--- config.mk ---
export PLATFORM = ihp-sg13g2
export DESIGN_NAME = icache_direct_flat
export DESIGN_NICKNAME = d
export VERILOG_FILES = /design/src/rtl/icache_direct_if.sv /design/src/rtl/icache_direct.sv /design/src/flat_wrapper.sv
export SDC_FILE = /design/constraint.sdc
export NUM_CORES = 1
export LEC_CHECK = 0
export BUFFER_PORTS_ARGS = -buffer_cell sg13g2_buf_2
export CAP_MARGIN = 0
export CORE_MARGIN = 20
export CORE_UTILIZATION = 39
export DETAILED_ROUTE_END_ITERATION = 8
export PLACE_DENSITY = 0.61
export SLEW_MARGIN = 25
export SYNTH_ARGS = -nofsm -noshare
export SYNTH_HDL_FRONTEND = slang
export SYNTH_SLANG_ARGS = --single-unit
--- constraint.sdc ---
create_clock -name CLK -period 7.05 [get_ports CLK]
set_input_delay 1.41 -clock CLK [delete_from_list [all_inputs] [get_ports CLK]]
set_output_delay 1.41 -clock CLK [all_outputs]
set_load 0.1 [all_outputs]
--- src/rtl/icache_direct_if.sv ---
// Fetch-side and memory-side channels of the direct-mapped instruction cache.
// The slave modport is the cache; the master modport drives requests and returns memory data.
interface icache_direct_if;
  logic        dp_imemREN;
  logic [31:0] dp_imemaddr;
  logic        dp_ihit;
  logic [31:0] dp_imemload;
  logic        mem_iREN;
  logic [31:0] mem_iaddr;
  logic        mem_iwait;
  logic [31:0] mem_iload;

  modport master (
    output dp_imemREN, dp_imemaddr, mem_iwait, mem_iload,
    input  dp_ihit, dp_imemload, mem_iREN, mem_iaddr
  );

  modport slave (
    input  dp_imemREN, dp_imemaddr, mem_iwait, mem_iload,
    output dp_ihit, dp_imemload, mem_iREN, mem_iaddr
  );
endinterface

--- src/rtl/icache_direct.sv ---
// Direct-mapped read-only instruction cache with one-word frames and same-cycle hits.
// Optional hit/miss statistics counters are built when ICACHE_STATS_EN is defined.
//
// state | meaning
// IDLE  | lookups served combinationally; a miss latches the fill address
// FILL  | memory read held on mem_iREN/mem_iaddr until mem_iwait drops
module icache_direct #(
  parameter int SETS = 16
) (
  input  logic             CLK,
  input  logic             nRST,
  input  logic             flush,
  icache_direct_if.slave   bus,
  output logic [31:0]      hit_count,
  output logic [31:0]      miss_count
);
  localparam int IW = $clog2(SETS);
  localparam int TW = 30 - IW;

  typedef enum logic {IDLE, FILL} state_t;

  state_t          state;
  logic [SETS-1:0] valid;
  logic [TW-1:0]   tag_arr  [SETS];
  logic [31:0]     data_arr [SETS];

  logic [IW-1:0] req_idx;
  logic [TW-1:0] req_tag;
  logic [IW-1:0] fill_idx;
  logic [TW-1:0] fill_tag;
  logic          hit;
  logic          miss;
  logic          fill_done;
  logic          unused_addr_bits;

  assign req_idx  = bus.dp_imemaddr[IW+1:2];
  assign req_tag  = bus.dp_imemaddr[31:IW+2];
  // mem_iaddr doubles as the fill-address register: it holds the latched line for the whole FILL
  assign fill_idx = bus.mem_iaddr[IW+1:2];
  assign fill_tag = bus.mem_iaddr[31:IW+2];
  assign unused_addr_bits = ^bus.dp_imemaddr[1:0];

  // flush suppresses hits in its own cycle, matching the valid bits it is about to clear
  assign hit       = (state == IDLE) && bus.dp_imemREN && !flush &&
                     valid[req_idx] && (tag_arr[req_idx] == req_tag);
  assign miss      = (state == IDLE) && bus.dp_imemREN && !hit;
  assign fill_done = (state == FILL) && !bus.mem_iwait;

  assign bus.dp_ihit     = hit;
  assign bus.dp_imemload = hit ? data_arr[req_idx] : 32'd0;

  always_ff @(posedge CLK or negedge nRST) begin
    if (!nRST) begin
      state         <= IDLE;
      valid         <= '0;
      bus.mem_iREN  <= 1'b0;
      bus.mem_iaddr <= 32'd0;
    end else begin
      if (flush)
        valid <= '0;
      else if (fill_done)
        valid[fill_idx] <= 1'b1;

      case (state)
        IDLE: begin
          if (miss) begin
            state         <= FILL;
            bus.mem_iREN  <= 1'b1;
            bus.mem_iaddr <= {req_tag, req_idx, 2'b00};
          end
        end
        FILL: begin
          if (!bus.mem_iwait) begin
            state         <= IDLE;
            bus.mem_iREN  <= 1'b0;
            bus.mem_iaddr <= 32'd0;
          end
        end
        default: state <= IDLE;
      endcase
    end
  end

  // Tag and data arrays carry no reset; the valid bits alone qualify them
  always_ff @(posedge CLK) begin
    if (fill_done) begin
      tag_arr[fill_idx]  <= fill_tag;
      data_arr[fill_idx] <= bus.mem_iload;
    end
  end

`ifdef ICACHE_STATS_EN
  logic [31:0] hit_cnt;
  logic [31:0] miss_cnt;

  always_ff @(posedge CLK or negedge nRST) begin
    if (!nRST) begin
      hit_cnt  <= 32'd0;
      miss_cnt <= 32'd0;
    end else begin
      if (hit && (hit_cnt != 32'hFFFF_FFFF))
        hit_cnt <= hit_cnt + 32'd1;
      if (miss && (miss_cnt != 32'hFFFF_FFFF))
        miss_cnt <= miss_cnt + 32'd1;
    end
  end

  assign hit_count  = hit_cnt;
  assign miss_count = miss_cnt;
`else
  assign hit_count  = 32'd0;
  assign miss_count = 32'd0;
`endif
endmodule

--- src/flat_wrapper.sv ---
// flat-port wrapper written by rule: the top's interface ports become plain ports
module icache_direct_flat 
#(
  parameter int SETS = 16
)
  (CLK, nRST, flush, hit_count, miss_count, bus_dp_imemREN, bus_dp_imemaddr, bus_mem_iwait, bus_mem_iload, bus_dp_ihit, bus_dp_imemload, bus_mem_iREN, bus_mem_iaddr);
  icache_direct_if bus_i ();
  input  logic CLK;
  input  logic nRST;
  input  logic flush;
  output logic [31:0] hit_count;
  output logic [31:0] miss_count;
  input wire logic [$bits(bus_i.dp_imemREN)-1:0] bus_dp_imemREN;
  input wire logic [$bits(bus_i.dp_imemaddr)-1:0] bus_dp_imemaddr;
  input wire logic [$bits(bus_i.mem_iwait)-1:0] bus_mem_iwait;
  input wire logic [$bits(bus_i.mem_iload)-1:0] bus_mem_iload;
  output wire logic [$bits(bus_i.dp_ihit)-1:0] bus_dp_ihit;
  output wire logic [$bits(bus_i.dp_imemload)-1:0] bus_dp_imemload;
  output wire logic [$bits(bus_i.mem_iREN)-1:0] bus_mem_iREN;
  output wire logic [$bits(bus_i.mem_iaddr)-1:0] bus_mem_iaddr;
  assign bus_i.dp_imemREN = bus_dp_imemREN;
  assign bus_i.dp_imemaddr = bus_dp_imemaddr;
  assign bus_i.mem_iwait = bus_mem_iwait;
  assign bus_i.mem_iload = bus_mem_iload;
  assign bus_dp_ihit = bus_i.dp_ihit;
  assign bus_dp_imemload = bus_i.dp_imemload;
  assign bus_mem_iREN = bus_i.mem_iREN;
  assign bus_mem_iaddr = bus_i.mem_iaddr;
  icache_direct #(.SETS(SETS)) u_core (.CLK(CLK), .nRST(nRST), .flush(flush), .bus(bus_i), .hit_count(hit_count), .miss_count(miss_count));
endmodule
==> After elaboration in Yosys (flattened, before gate mapping) <==
Memories as Yosys holds them, arrays and structs flattened.
Cells that the tools add are included.
{ "op_classes": {"magnitude_cmp": 3, "n_eq_ne": 3, "mux": 18, "bitwise": 2, "reduce_logical": 12} }
{ "ops": {"columns": ["op", "count"], "rows": [
  ["$mux W32", 3],
  ["$pmux W32 S2", 1],
  ["$mux W16", 2],
  ["$eq A26 B26 Y1", 1],
  ["$or A16 B16 Y16", 1],
  ["$lt A4 B5 Y1 const B", 2],
  ["$mux W1", 8],
  ["$logic_and A1 B1 Y1", 7],
  ["$bmux W1 S4", 1],
  ["$demux W1 S4", 1],
  ["$ge A4 B1 Y1 const B", 1],
  ["$pmux W1 S2", 2],
  ["$logic_not A1 Y1", 3],
  ["$ne A2 B1 Y1 const B", 1],
  ["$ne A2 B2 Y1 const B", 1],
  ["$reduce_and A2 Y1", 1],
  ["$reduce_bool A2 Y1", 1],
  ["$not A1 Y1", 1]
]} }
{ "word_totals": {"register_bits": 50, "ramBits": 928, "output_inout_bits": 130, "wordCells": 44, "n_memories": 2} }
{ "memory_table": {"columns": ["name", "words", "width", "read_ports", "rd_clocked_by_memory_dff", "write_ports", "line", "text"], "rows": [
  ["u_core.data_arr", 16, 32, 1, 0, 1, "icache_direct.sv:25", "logic [31:0] data_arr [SETS];"],
  ["u_core.tag_arr", 16, 26, 1, 0, 1, "icache_direct.sv:24", "logic [TW-1:0] tag_arr [SETS];"]
]} }

==> Depth between registers and ports, before layout <==
Gate-level depths: netlist of the first run.
{ "logic_depth": {"word_depth": 9, "mapped_depth": 15, "depth_no_buf": 9} }

==> Worst setup path before layout of the first run <==
OpenSTA, ideal clock, no wires.
{ "synth_path": {"path_kind": "input port to output port", "from": "input bus_dp_imemaddr[4]", "to": "output bus_dp_imemload[22]", "arrival_ns": 3.364, "required_ns": 5.640, "slack_ns": 2.276, "cell_stages": 9, "cell_sequence": "buf_8 > buf_8 > buf_8 > buf_8 > buf_2 > buf_1 > mux4_1 > mux4_1 > nor2b_1"} }
{ "synth_via": {"elab_chain_len": 5} }
{ "synth_rtl": {"columns": ["element", "line", "text"], "rows": [
  ["start: declaration", "flat_wrapper.sv:14", "input wire logic [$bits(bus_i.dp_imemaddr)-1:0] bus_dp_imemaddr;"],
  ["parallel branches: the longest is 4 deep, another holds $mem_v2 Z16 W26", null, null],
  ["$mux W32 (*)", "icache_direct.sv:50", "assign bus.dp_imemload = hit ? data_arr[req_idx] : 32'd0;"],
  ["end: declaration", "flat_wrapper.sv:18", "output wire logic [$bits(bus_i.dp_imemload)-1:0] bus_dp_imemload;"]
]} }
Every way passes the cells marked *. The select of a mux whose other input is x is not followed.

==> Worst setup path after layout of the first run <==
{ "layout_path": {"from": "input bus_dp_imemaddr[4]", "to": "output bus_dp_imemload[18]"} }
The elaborated chain is that of the path after synthesis.

==> impl_metrics.toml, run 1 <==
[run_status]
outcome = "complete, but fails checks"
violations = "max-fanout violations"

[yosys]
ys_types = 33
synth_top_area_cell = "dfrbpq_1"
yosys_warnings = 1
ys_ff_latch = 976
netlist_top_cells_area = "dfrbpq_1, mux2_1, mux4_1, buf_1, o21ai_1"
synth_area_um2 = 82500
ys_seq_area_share_pct = 57.9
netlist_instances = 3023
syn_area_per_cell_um2 = 27.3
synth.most_common_cell = "mux2_1"
ys.flop_type = "dfrbpq_1"
synth_commonest_cells = "mux2_1, dfrbpq_1, buf_1"
synth_top_cell_area_share_pct = 57.9

[global_routing]
grt_pass1_wl_mm = 233
grt_usage_pct = 8.12
overflow = 0
grt_use_metal2_pct = 19.3
top_usage_layer = "Metal2"
grt_pass1_vias = 28500
use_metal3_pct = 13.6
antenna_found_initial = 1
grt_max_degree = 17
use_metal4_pct = 0.0710

[route]
via_per_inst = 5.93
drc_errors = 0
wl_per_cell_um = 36.9
via_count = 25700
drt-pass1-iter-count = 5
ant_nets = 0
totalWireLength_mm = 160
drt_iter0_drc = 914

[worst_setup_path]
required_ns = 5.64
worstSetupPathType = "in -> out"
arrival_ns = 4.77
path_common_cell = "buf_1"
path_cells = "buf_2, buf_1, buf_1, buf_1, mux4_1, mux2_1, mux2_1, xnor2_1, nand3_1, nor4_2, nand4_1, buf_2, buf_1, nor2b_1, buf_16"
crit_fanout = 8
slowest_delay_ns = 0.57
critPathLaunchType = "input port"
crit_path_end_kind = "primary output"
timing.rr.start = "u_core.tag_arr[7][13]"
reg2reg_depth = 14
crit_path_start = "bus_dp_imemaddr[4]"
cp_slowest_cell = "nand4_1"

[clock_network]
cts_tree = "done"
cts_sinks = 976
cts_resized = 0
clk-insertion-delay-late_ns = 0.41
cts.clk_slew.worst_paths_ns = 0.02
cts_hold_buffers = 0
htreeDepth = 5
clockBufferDepth = 4
cts_root_buf = "buf_16"
cts_setup_buffers = 0
cts_made_buffers = 171

[placed_design]
gp_congestion = 0.478
dpl.hpwl_mm = 118
port-buffer-count = 130

[timing]
slew_headroom_pct = 42.9
final.setup_skew_ns = 0.0115
finalMaxSlewViolations = 0
drv_fanout = 1
setup_violations = 0
worst_slew_pin_slew_ns = 1.43
fin_crit_sh_pct = 87.7
fin_tns_setup_ns = 0
fmax_mhz = 162
rsz0062_at_grt = "false"
period_needed_ns = 6.18
hold_viol = 0

[power_and_ir_drop]
p_leak_nw = 7670
irDropWorstVdd_v = 0.00237
power_density_nw_per_um2 = 175

[die]
core_um2 = 210000
start_util_pct = 39.2
fp.dieW_um = 500
num_rows = 121
ios = 199
fp.dieArea_um2 = 250000
die_h_um = 500
n_tap_cell = 0

[min_path]
min_path_type = "reg -> reg"
min_from = "u_core.tag_arr[4][12]"
hold_depth = 2

[flow_run]
maxCapViolCount = 0

[finish]
drive_gt1_share_pct = 7.42
diodes = 0
syn_to_final_growth_pct = 20.1
finalNetCount = 4391
fin_util_pct = 47.1
## state kept, by name, indices dropped and copies added (netlist names)
signal,count
u_core.tag_arr,416
u_core.state,1
u_core.valid,16
u_core.bus.mem_iREN,1
u_core.data_arr,512
u_core.bus.mem_iaddr,30
## through the flow
step / cell area (µm²) / worst slack (ns) / power, mW / hold WS (ns) / cells
floorplan: 89700 / 2.28 / 11.5 / 0.262 / 4015
global placement: 91100 / 0.788 / 11.9 / 0.277 / 4149
detailed placement: 91100 / 0.738 / 12.0 / 0.278 / 4149
CTS: 99100 / 0.723 / 17.4 / 0.285 / 4326
global route: 99100 / 0.513 / 17.9 / 0.296 / 4326
finish: 99100 / 0.866 / 17.3 / 0.284 / 4326
## cell usage in the layout (no fill, tap or decap), drive strengths merged
| master | netlist | layout |
|---|---|---|
| a21o | 1 | 1 |
| a21oi | 10 | 10 |
| a221oi | 4 | 4 |
| a22oi | 9 | 9 |
| and2 | 18 | 18 |
| and4 | 6 | 6 |
| buf | 397 | 708 |
| dfrbpq | 976 | 976 |
| inv | 47 | 47 |
| mux2 | 980 | 980 |
| mux4 | 254 | 254 |
| nand2 | 47 | 47 |
| nand2b | 10 | 10 |
| nand3 | 27 | 27 |
| nand4 | 7 | 7 |
| nor2 | 56 | 56 |
| nor2b | 41 | 41 |
| nor3 | 13 | 13 |
| nor4 | 6 | 6 |
| o21ai | 78 | 78 |
| or4 | 2 | 2 |
| tiehi | 1 | 928 |
| tielo | 1 | 66 |
| xnor2 | 21 | 21 |
| xor2 | 11 | 11 |
## layout make-up
class | count | area (µm²)
clock buffer | 177 | 8030
tie | 994 | 7210
timing repair buffer | 531 | 4890
multi-input combinational | 1601 | 30900
fill | 11300 | 111000
inverter | 47 | 259
sequential | 976 | 47800
## worst max-delay path: cells and delay by family
| family | cells | cell delay, ns |
|---|---|---|
| xor+xnor | 1 | 0.09 |
| buf+inv | 7 | 1.71 |
| mux | 3 | 0.55 |
| simple gates | 4 | 0.99 |
## power breakdown
part	switching (mW)	internal, mW
Combinational	0.807	1.20
Clock	1.76	3.65
Sequential	0.471	9.44
## layer usage
layer | up-vias | wire length, µm
Metal1 | 13600 | -
Metal2 | 11900 | 85000
Metal4 | 4 | 1690
Metal5 | - | 8
Metal3 | 203 | 72900
## logic make-up (layout without fill, tap and decap cells)
family | Yosys count | count (layout) | synth area share (%)
DFF | 976 | 976 | 57.9
xor gates and xnor gates | 32 | 32 | 0.563
muxes | 1234 | 1234 | 33.3
and+or+nand+nor | 233 | 233 | 2.44
buffers and inverters | 444 | 755 | 4.62
AOI/OAI and AO/OA | 102 | 102 | 1.17
other | 2 | 994 | 0.0176
## path summary, 6_finish.rpt
check	endpoint	slack, ns
max	bus_dp_imemload[18]	0.87
min in group asynchronous	u_core.bus.mem_iaddr[27]	1.27
min reg2reg	u_core.tag_arr[4][12]	0.28
max in group asynchronous	u_core.bus.mem_iaddr[31]	5.16
max reg2reg	u_core.bus.mem_iaddr[18]	3.72
min	u_core.tag_arr[4][12]	0.28
No activity file was read; power rests on OpenSTA's default activity.
==> run 2: changes to the inputs <==
==> constraint.sdc (replaced) <==
create_clock -name CLK -period 7.05 [get_ports CLK]
set_input_delay 0.705 -clock CLK [delete_from_list [all_inputs] [get_ports CLK]]
set_output_delay 0.705 -clock CLK [all_outputs]
set_load 0.1 [all_outputs]
==> impl_metrics.toml, run 2 (synthesized netlist as in run 1, its figures left out) <==
[placed_design]
port-buffer-count = 130
dpl_cell_area_um2 = 90200
gp_congestion = 0.480
dpl.hpwl_mm = 119

[worst_setup_path]
worstSetupPathType = "in -> out"
critical_path.top_delay_family = "buffers and inverters"
path_cells = "buf_2, buf_1, buf_1, buf_1, buf_1, mux4_1, mux2_1, mux2_1, xnor2_1, nand3_1, nor4_2, nand4_1, buf_2, buf_2, buf_1, nor2b_1, buf_2"
reg2reg_depth = 13
path_common_cell = "buf_1"
slowest_delay_ns = 0.50
r2r_setup_slack_ns = 3.85
required_ns = 6.34
crit_path_start = "bus_dp_imemaddr[2]"
cp_num_buf_inv = 9
crit_fanout = 8
crit_path_end_kind = "primary output"
timing.rr.start = "u_core.tag_arr[10][9]"
cp_slowest_cell = "nand4_1"
critPathLaunchType = "input port"
arrival_ns = 4.36
rr_endpoint = "u_core.bus.mem_iaddr[4]"

[timing]
finalMaxSlewViolations = 0
slew_headroom_pct = 66.2
hold_viol = 0
fin_hold_ws_ns = 0.283
fin_tns_setup_ns = 0
fmax_mhz = 198
fin_crit_sh_pct = 71.8
worst_slew_pin_slew_ns = 0.847
period_needed_ns = 5.06
rsz0062_at_grt = "false"
final.setup_skew_ns = 0.0102
drv_fanout = 1
setup_violations = 0

[global_routing]
grt_use_metal2_pct = 19.5
use_metal4_pct = 0.0842
top_usage_layer = "Metal2"
use_metal3_pct = 13.8
grt_max_degree = 17
grt_pass1_vias = 28500
grt_pass1_wl_mm = 235
grt_usage_pct = 8.21
antenna_found_initial = 1
overflow = 0

[power_and_ir_drop]
power_density_nw_per_um2 = 176
p_total_mw = 17.3
p_leak_nw = 7690
irDropWorstVdd_v = 0.00220

[min_path]
hold_depth = 2
whs_endpoint = "u_core.tag_arr[4][13]"
min_from = "u_core.tag_arr[4][13]"
min_path_type = "reg -> reg"

[flow_run]
maxCapViolCount = 0

[clock_network]
cts_hold_buffers = 0
cts_root_buf = "buf_16"
cts.clk_slew.worst_paths_ns = 0.02
htreeDepth = 5
cts_tree = "done"
cts_setup_buffers = 0
cts_resized = 0
clk-insertion-delay-late_ns = 0.41
clockBufferDepth = 4
cts_sinks = 976
cts_made_buffers = 171

[run_status]
violations = "max-fanout violations"
outcome = "complete, but fails checks"

[die]
n_tap_cell = 0
ios = 199
start_util_pct = 39.2
fp.dieArea_um2 = 250000
num_rows = 121
fp.dieW_um = 500
die_h_um = 500
core_um2 = 210000

[finish]
fin_area_um2 = 98200
fin_util_pct = 46.7
top_regs = "u_core.data_arr: 512 flops, u_core.tag_arr: 416 flops, u_core.bus.mem_iaddr: 30 flops"
top_register = "u_core.data_arr"
layout_common_cells = "mux2_1, dfrbpq_1, tiehi, buf_1, mux4_1"
syn_to_final_growth_pct = 19.0
mostFrequentLayoutCell = "mux2_1"
drive_gt1_share_pct = 7.34
finalNetCount = 4381
diodes = 0
largest_reg_flops = 512

[route]
drt_iter0_drc = 1011
via_per_inst = 6.01
wl_per_cell_um = 37.5
drc_errors = 0
drt-pass1-iter-count = 4
totalWireLength_mm = 162
ant_nets = 0
via_count = 25900
==> run 2: final cells by class <==
type	count	area [µm²]
inverters	47	259
multi-input cells	1601	30900
clock buffers	177	8030
repair buffers	521	4030
fillers	11400	112000
tie cells	994	7210
flip-flops and latches	976	47800
==> run 2: worst max path at each step <==
stage / cells past startpoint / slack [ns] / to
finish: 17 / 1.99 / bus_dp_imemload[3]
global route: 17 / 1.68 / bus_dp_imemload[4]
CTS: 17 / 1.96 / bus_dp_imemload[6]
detailed placement: 17 / 1.97 / bus_dp_imemload[6]
global placement: 17 / 1.97 / bus_dp_imemload[8]
floorplan: 9 / 3.69 / bus_dp_imemload[22]
==> run 2: worst min-delay path, stage by stage (launching register included) <==
cell and delay [ns]:
dfrbpq_1 0.17, nand2_1 0.04, o21ai_1 0.04
==> run 2: power by group <==
group	internal [mW]	switching, mW
logic	1.20	0.806
clock network	3.65	1.76
registers	9.44	0.477
==> run 2: layer usage <==
metal   up-vias  wire length (µm)  part of all wire [%]
Metal1    13500                 -                     -
Metal2    12200             85800                    53
Metal3      234             73900                    46
Metal4        2              1920                   1.2
Metal5        -                 7                0.0043
==> run 2: metrics by stage <==
step | setup WS (ns) | std cells
after CTS | 1.96 | 4316
after detailed placement | 1.97 | 4139
after global routing | 1.68 | 4316
after floorplan | 3.69 | 4015
after global placement | 1.97 | 4139
final | 1.99 | 4316
==> run 3: changes to the inputs <==
--- a/config.mk
+++ b/config.mk
@@ -10,7 +10,7 @@
 export CORE_MARGIN = 20
 export CORE_UTILIZATION = 39
 export DETAILED_ROUTE_END_ITERATION = 8
-export PLACE_DENSITY = 0.61
+export PLACE_DENSITY = 0.64
 export SLEW_MARGIN = 25
 export SYNTH_ARGS = -nofsm -noshare
 export SYNTH_HDL_FRONTEND = slang
==> constraint.sdc (replaced) <==
create_clock -name CLK -period 4.6 [get_ports CLK]
set_input_delay 0.46 -clock CLK [delete_from_list [all_inputs] [get_ports CLK]]
set_output_delay 0.46 -clock CLK [all_outputs]
set_load 0.1 [all_outputs]
==> impl_metrics.toml, run 3 (synthesized netlist as in run 1, its figures left out) <==
[run_status]
outcome = "complete, but fails checks"
violations = "max-fanout violations"

[clock_network]
cts_root_buf = "buf_16"
cts_resized = 0
cts_sinks = 976
cts_tree = "done"
cts_hold_buffers = 0
cts_made_buffers = 171
clk-insertion-delay-late_ns = 0.41
htreeDepth = 5
cts.clk_slew.worst_paths_ns = 0.02
cts_setup_buffers = 0
clockBufferDepth = 4

[timing]
drv_fanout = 1
slew_headroom_pct = 61.3
fin_crit_sh_pct = 84.2
finalWorstSetupSlack_ns = 0.729
hold_viol = 0
final.setup_skew_ns = 0.00992
setup_violations = 0
fin_tns_setup_ns = 0
finalMaxSlewViolations = 0
worst_slew_pin_slew_ns = 0.969
rsz0062_at_grt = "false"
fmax_mhz = 258
period_needed_ns = 3.87

[route]
totalWireLength_mm = 160
drc_errors = 0
drt_iter0_drc = 959
via_count = 25800
wl_metal2_mm = 84.7
via_per_inst = 5.97
drt-pass1-iter-count = 4
ant_nets = 0
dr_wl_metal4_mm = 1.93
wl_metal3_mm = 73.5
wl_per_cell_um = 37.0

[worst_setup_path]
reg2reg_depth = 7
arrival_ns = 3.41
slowest_delay_ns = 0.30
path_common_cell = "buf_1"
critical_path.top_delay_family = "buffers and inverters"
r2r_setup_slack_ns = 2.04
path_cells = "buf_2, buf_2, buf_2, buf_1, mux4_1, mux2_1, mux2_1, xnor2_1, nand3_1, nor4_2, nand4_1, buf_1, buf_1, buf_1, nor2b_1, buf_16"
timing.rr.start = "u_core.state"
crit_path_start = "bus_dp_imemaddr[4]"
worstSetupPathType = "in -> out"
required_ns = 4.14
critPathLaunchType = "input port"
rr_endpoint = "u_core.data_arr[8][3]"
crit_path_end_kind = "primary output"
cp_num_buf_inv = 8
crit_fanout = 8
cp_slowest_cell = "buf_1"

[power_and_ir_drop]
p_total_mw = 26.6
power_density_nw_per_um2 = 267
p_leak_nw = 7640
p_comb_share_pct = 11.6
irDropWorstVdd_v = 0.00292
internal_power_mw = 21.9
switching_share_pct = 17.5
pwr-share-seq_pct = 57.2
clock_power_share_pct = 31.2
switchingPower_mw = 4.66

[finish]
fin_cells = 4326
diodes = 0
fin_util_pct = 47.3
largest_reg_flops = 512
mostFrequentLayoutCell = "mux2_1"
top_register = "u_core.data_arr"
top_regs = "u_core.data_arr: 512 flops, u_core.tag_arr: 416 flops, u_core.bus.mem_iaddr: 30 flops"
layout_common_cells = "mux2_1, dfrbpq_1, tiehi, buf_1, mux4_1"
finalNetCount = 4391
drive_gt1_share_pct = 7.88
syn_to_final_growth_pct = 20.6

[die]
num_rows = 121
fp.dieArea_um2 = 250000
core_um2 = 210000
n_tap_cell = 0
die_h_um = 500
start_util_pct = 39.2
fp.dieW_um = 500
ios = 199

[flow_run]
maxCapViolCount = 0

[placed_design]
dp.cells = 4149
dpl.hpwl_mm = 118
gp_congestion = 0.477
place_ws_ns = 0.668
port-buffer-count = 130

[min_path]
min_path_type = "in -> reg"
min_from = "bus_dp_imemaddr[15]"
whs_endpoint = "u_core.bus.mem_iaddr[15]"
hold_depth = 3

[global_routing]
grt_usage_pct = 8.13
antenna_found_initial = 1
grt_max_degree = 17
overflow = 0
grt_pass1_vias = 28600
grt_pass1_wl_mm = 234
-- run 3: changes by cell type in the layout (fill, tap and decap cells not counted) --
cell | previous run | this run
buf_1 | 386 | 372
buf_4 | 0 | 3
buf_16 | 177 | 210
buf_2 | 135 | 123
-- run 3: worst register-to-register path: stages, from the launching register on --
cell	delay [ns]
dfrbpq_1	0.27
nand2b_1	0.13
nor3_1	0.11
inv_1	0.09
nor3_1	0.75
buf_1	0.49
buf_1	0.35
mux2_1	0.24
-- run 3: worst max path at each step --
stage / end / slack [ns] / cells after the start
after floorplan: bus_dp_imemload[22] / 1.73 / 9
after global placement: bus_dp_imemload[21] / 0.65 / 16
after detailed placement: bus_dp_imemload[25] / 0.67 / 16
after CTS: bus_dp_imemload[25] / 0.66 / 16
after global routing: bus_dp_imemload[25] / 0.47 / 16
final: bus_dp_imemload[25] / 0.73 / 16
-- run 3: power by group through the flow --
stage	logic [mW]	registers, mW	clock network, mW
floorplan	2.45	15.1	0
global placement	3.02	15.3	0
detailed placement	3.06	15.3	0
CTS	3.09	15.2	8.35
global route	3.34	15.4	8.65
finish	3.08	15.2	8.29
-- run 3: area by class of cell --
cell class	instances	area [µm²]
clock buffer	177	8030
sequential	976	47800
inverter	47	259
timing repair buffer	531	5360
tie	994	7210
multi-input combinational	1601	30900
fill	11300	111000
-- run 3: through the flow --
step | hold slack, ns | instance area (µm²)
floorplan | 0.262 | 89700
global placement | 0.278 | 91500
detailed placement | 0.280 | 91500
CTS | 0.110 | 99600
global route | 0.155 | 99600
finish | 0.248 | 99600
-- run 3: per-layer routing --
layer / vias to the layer above / share of wire, % / GRT usage (%)
Metal1: 13500 / - / -
Metal2: 12000 / 53 / 19.3
Metal5: - / 0.0044 / 0
Metal4: 2 / 1.2 / 0.0347
Metal3: 231 / 46 / 13.7
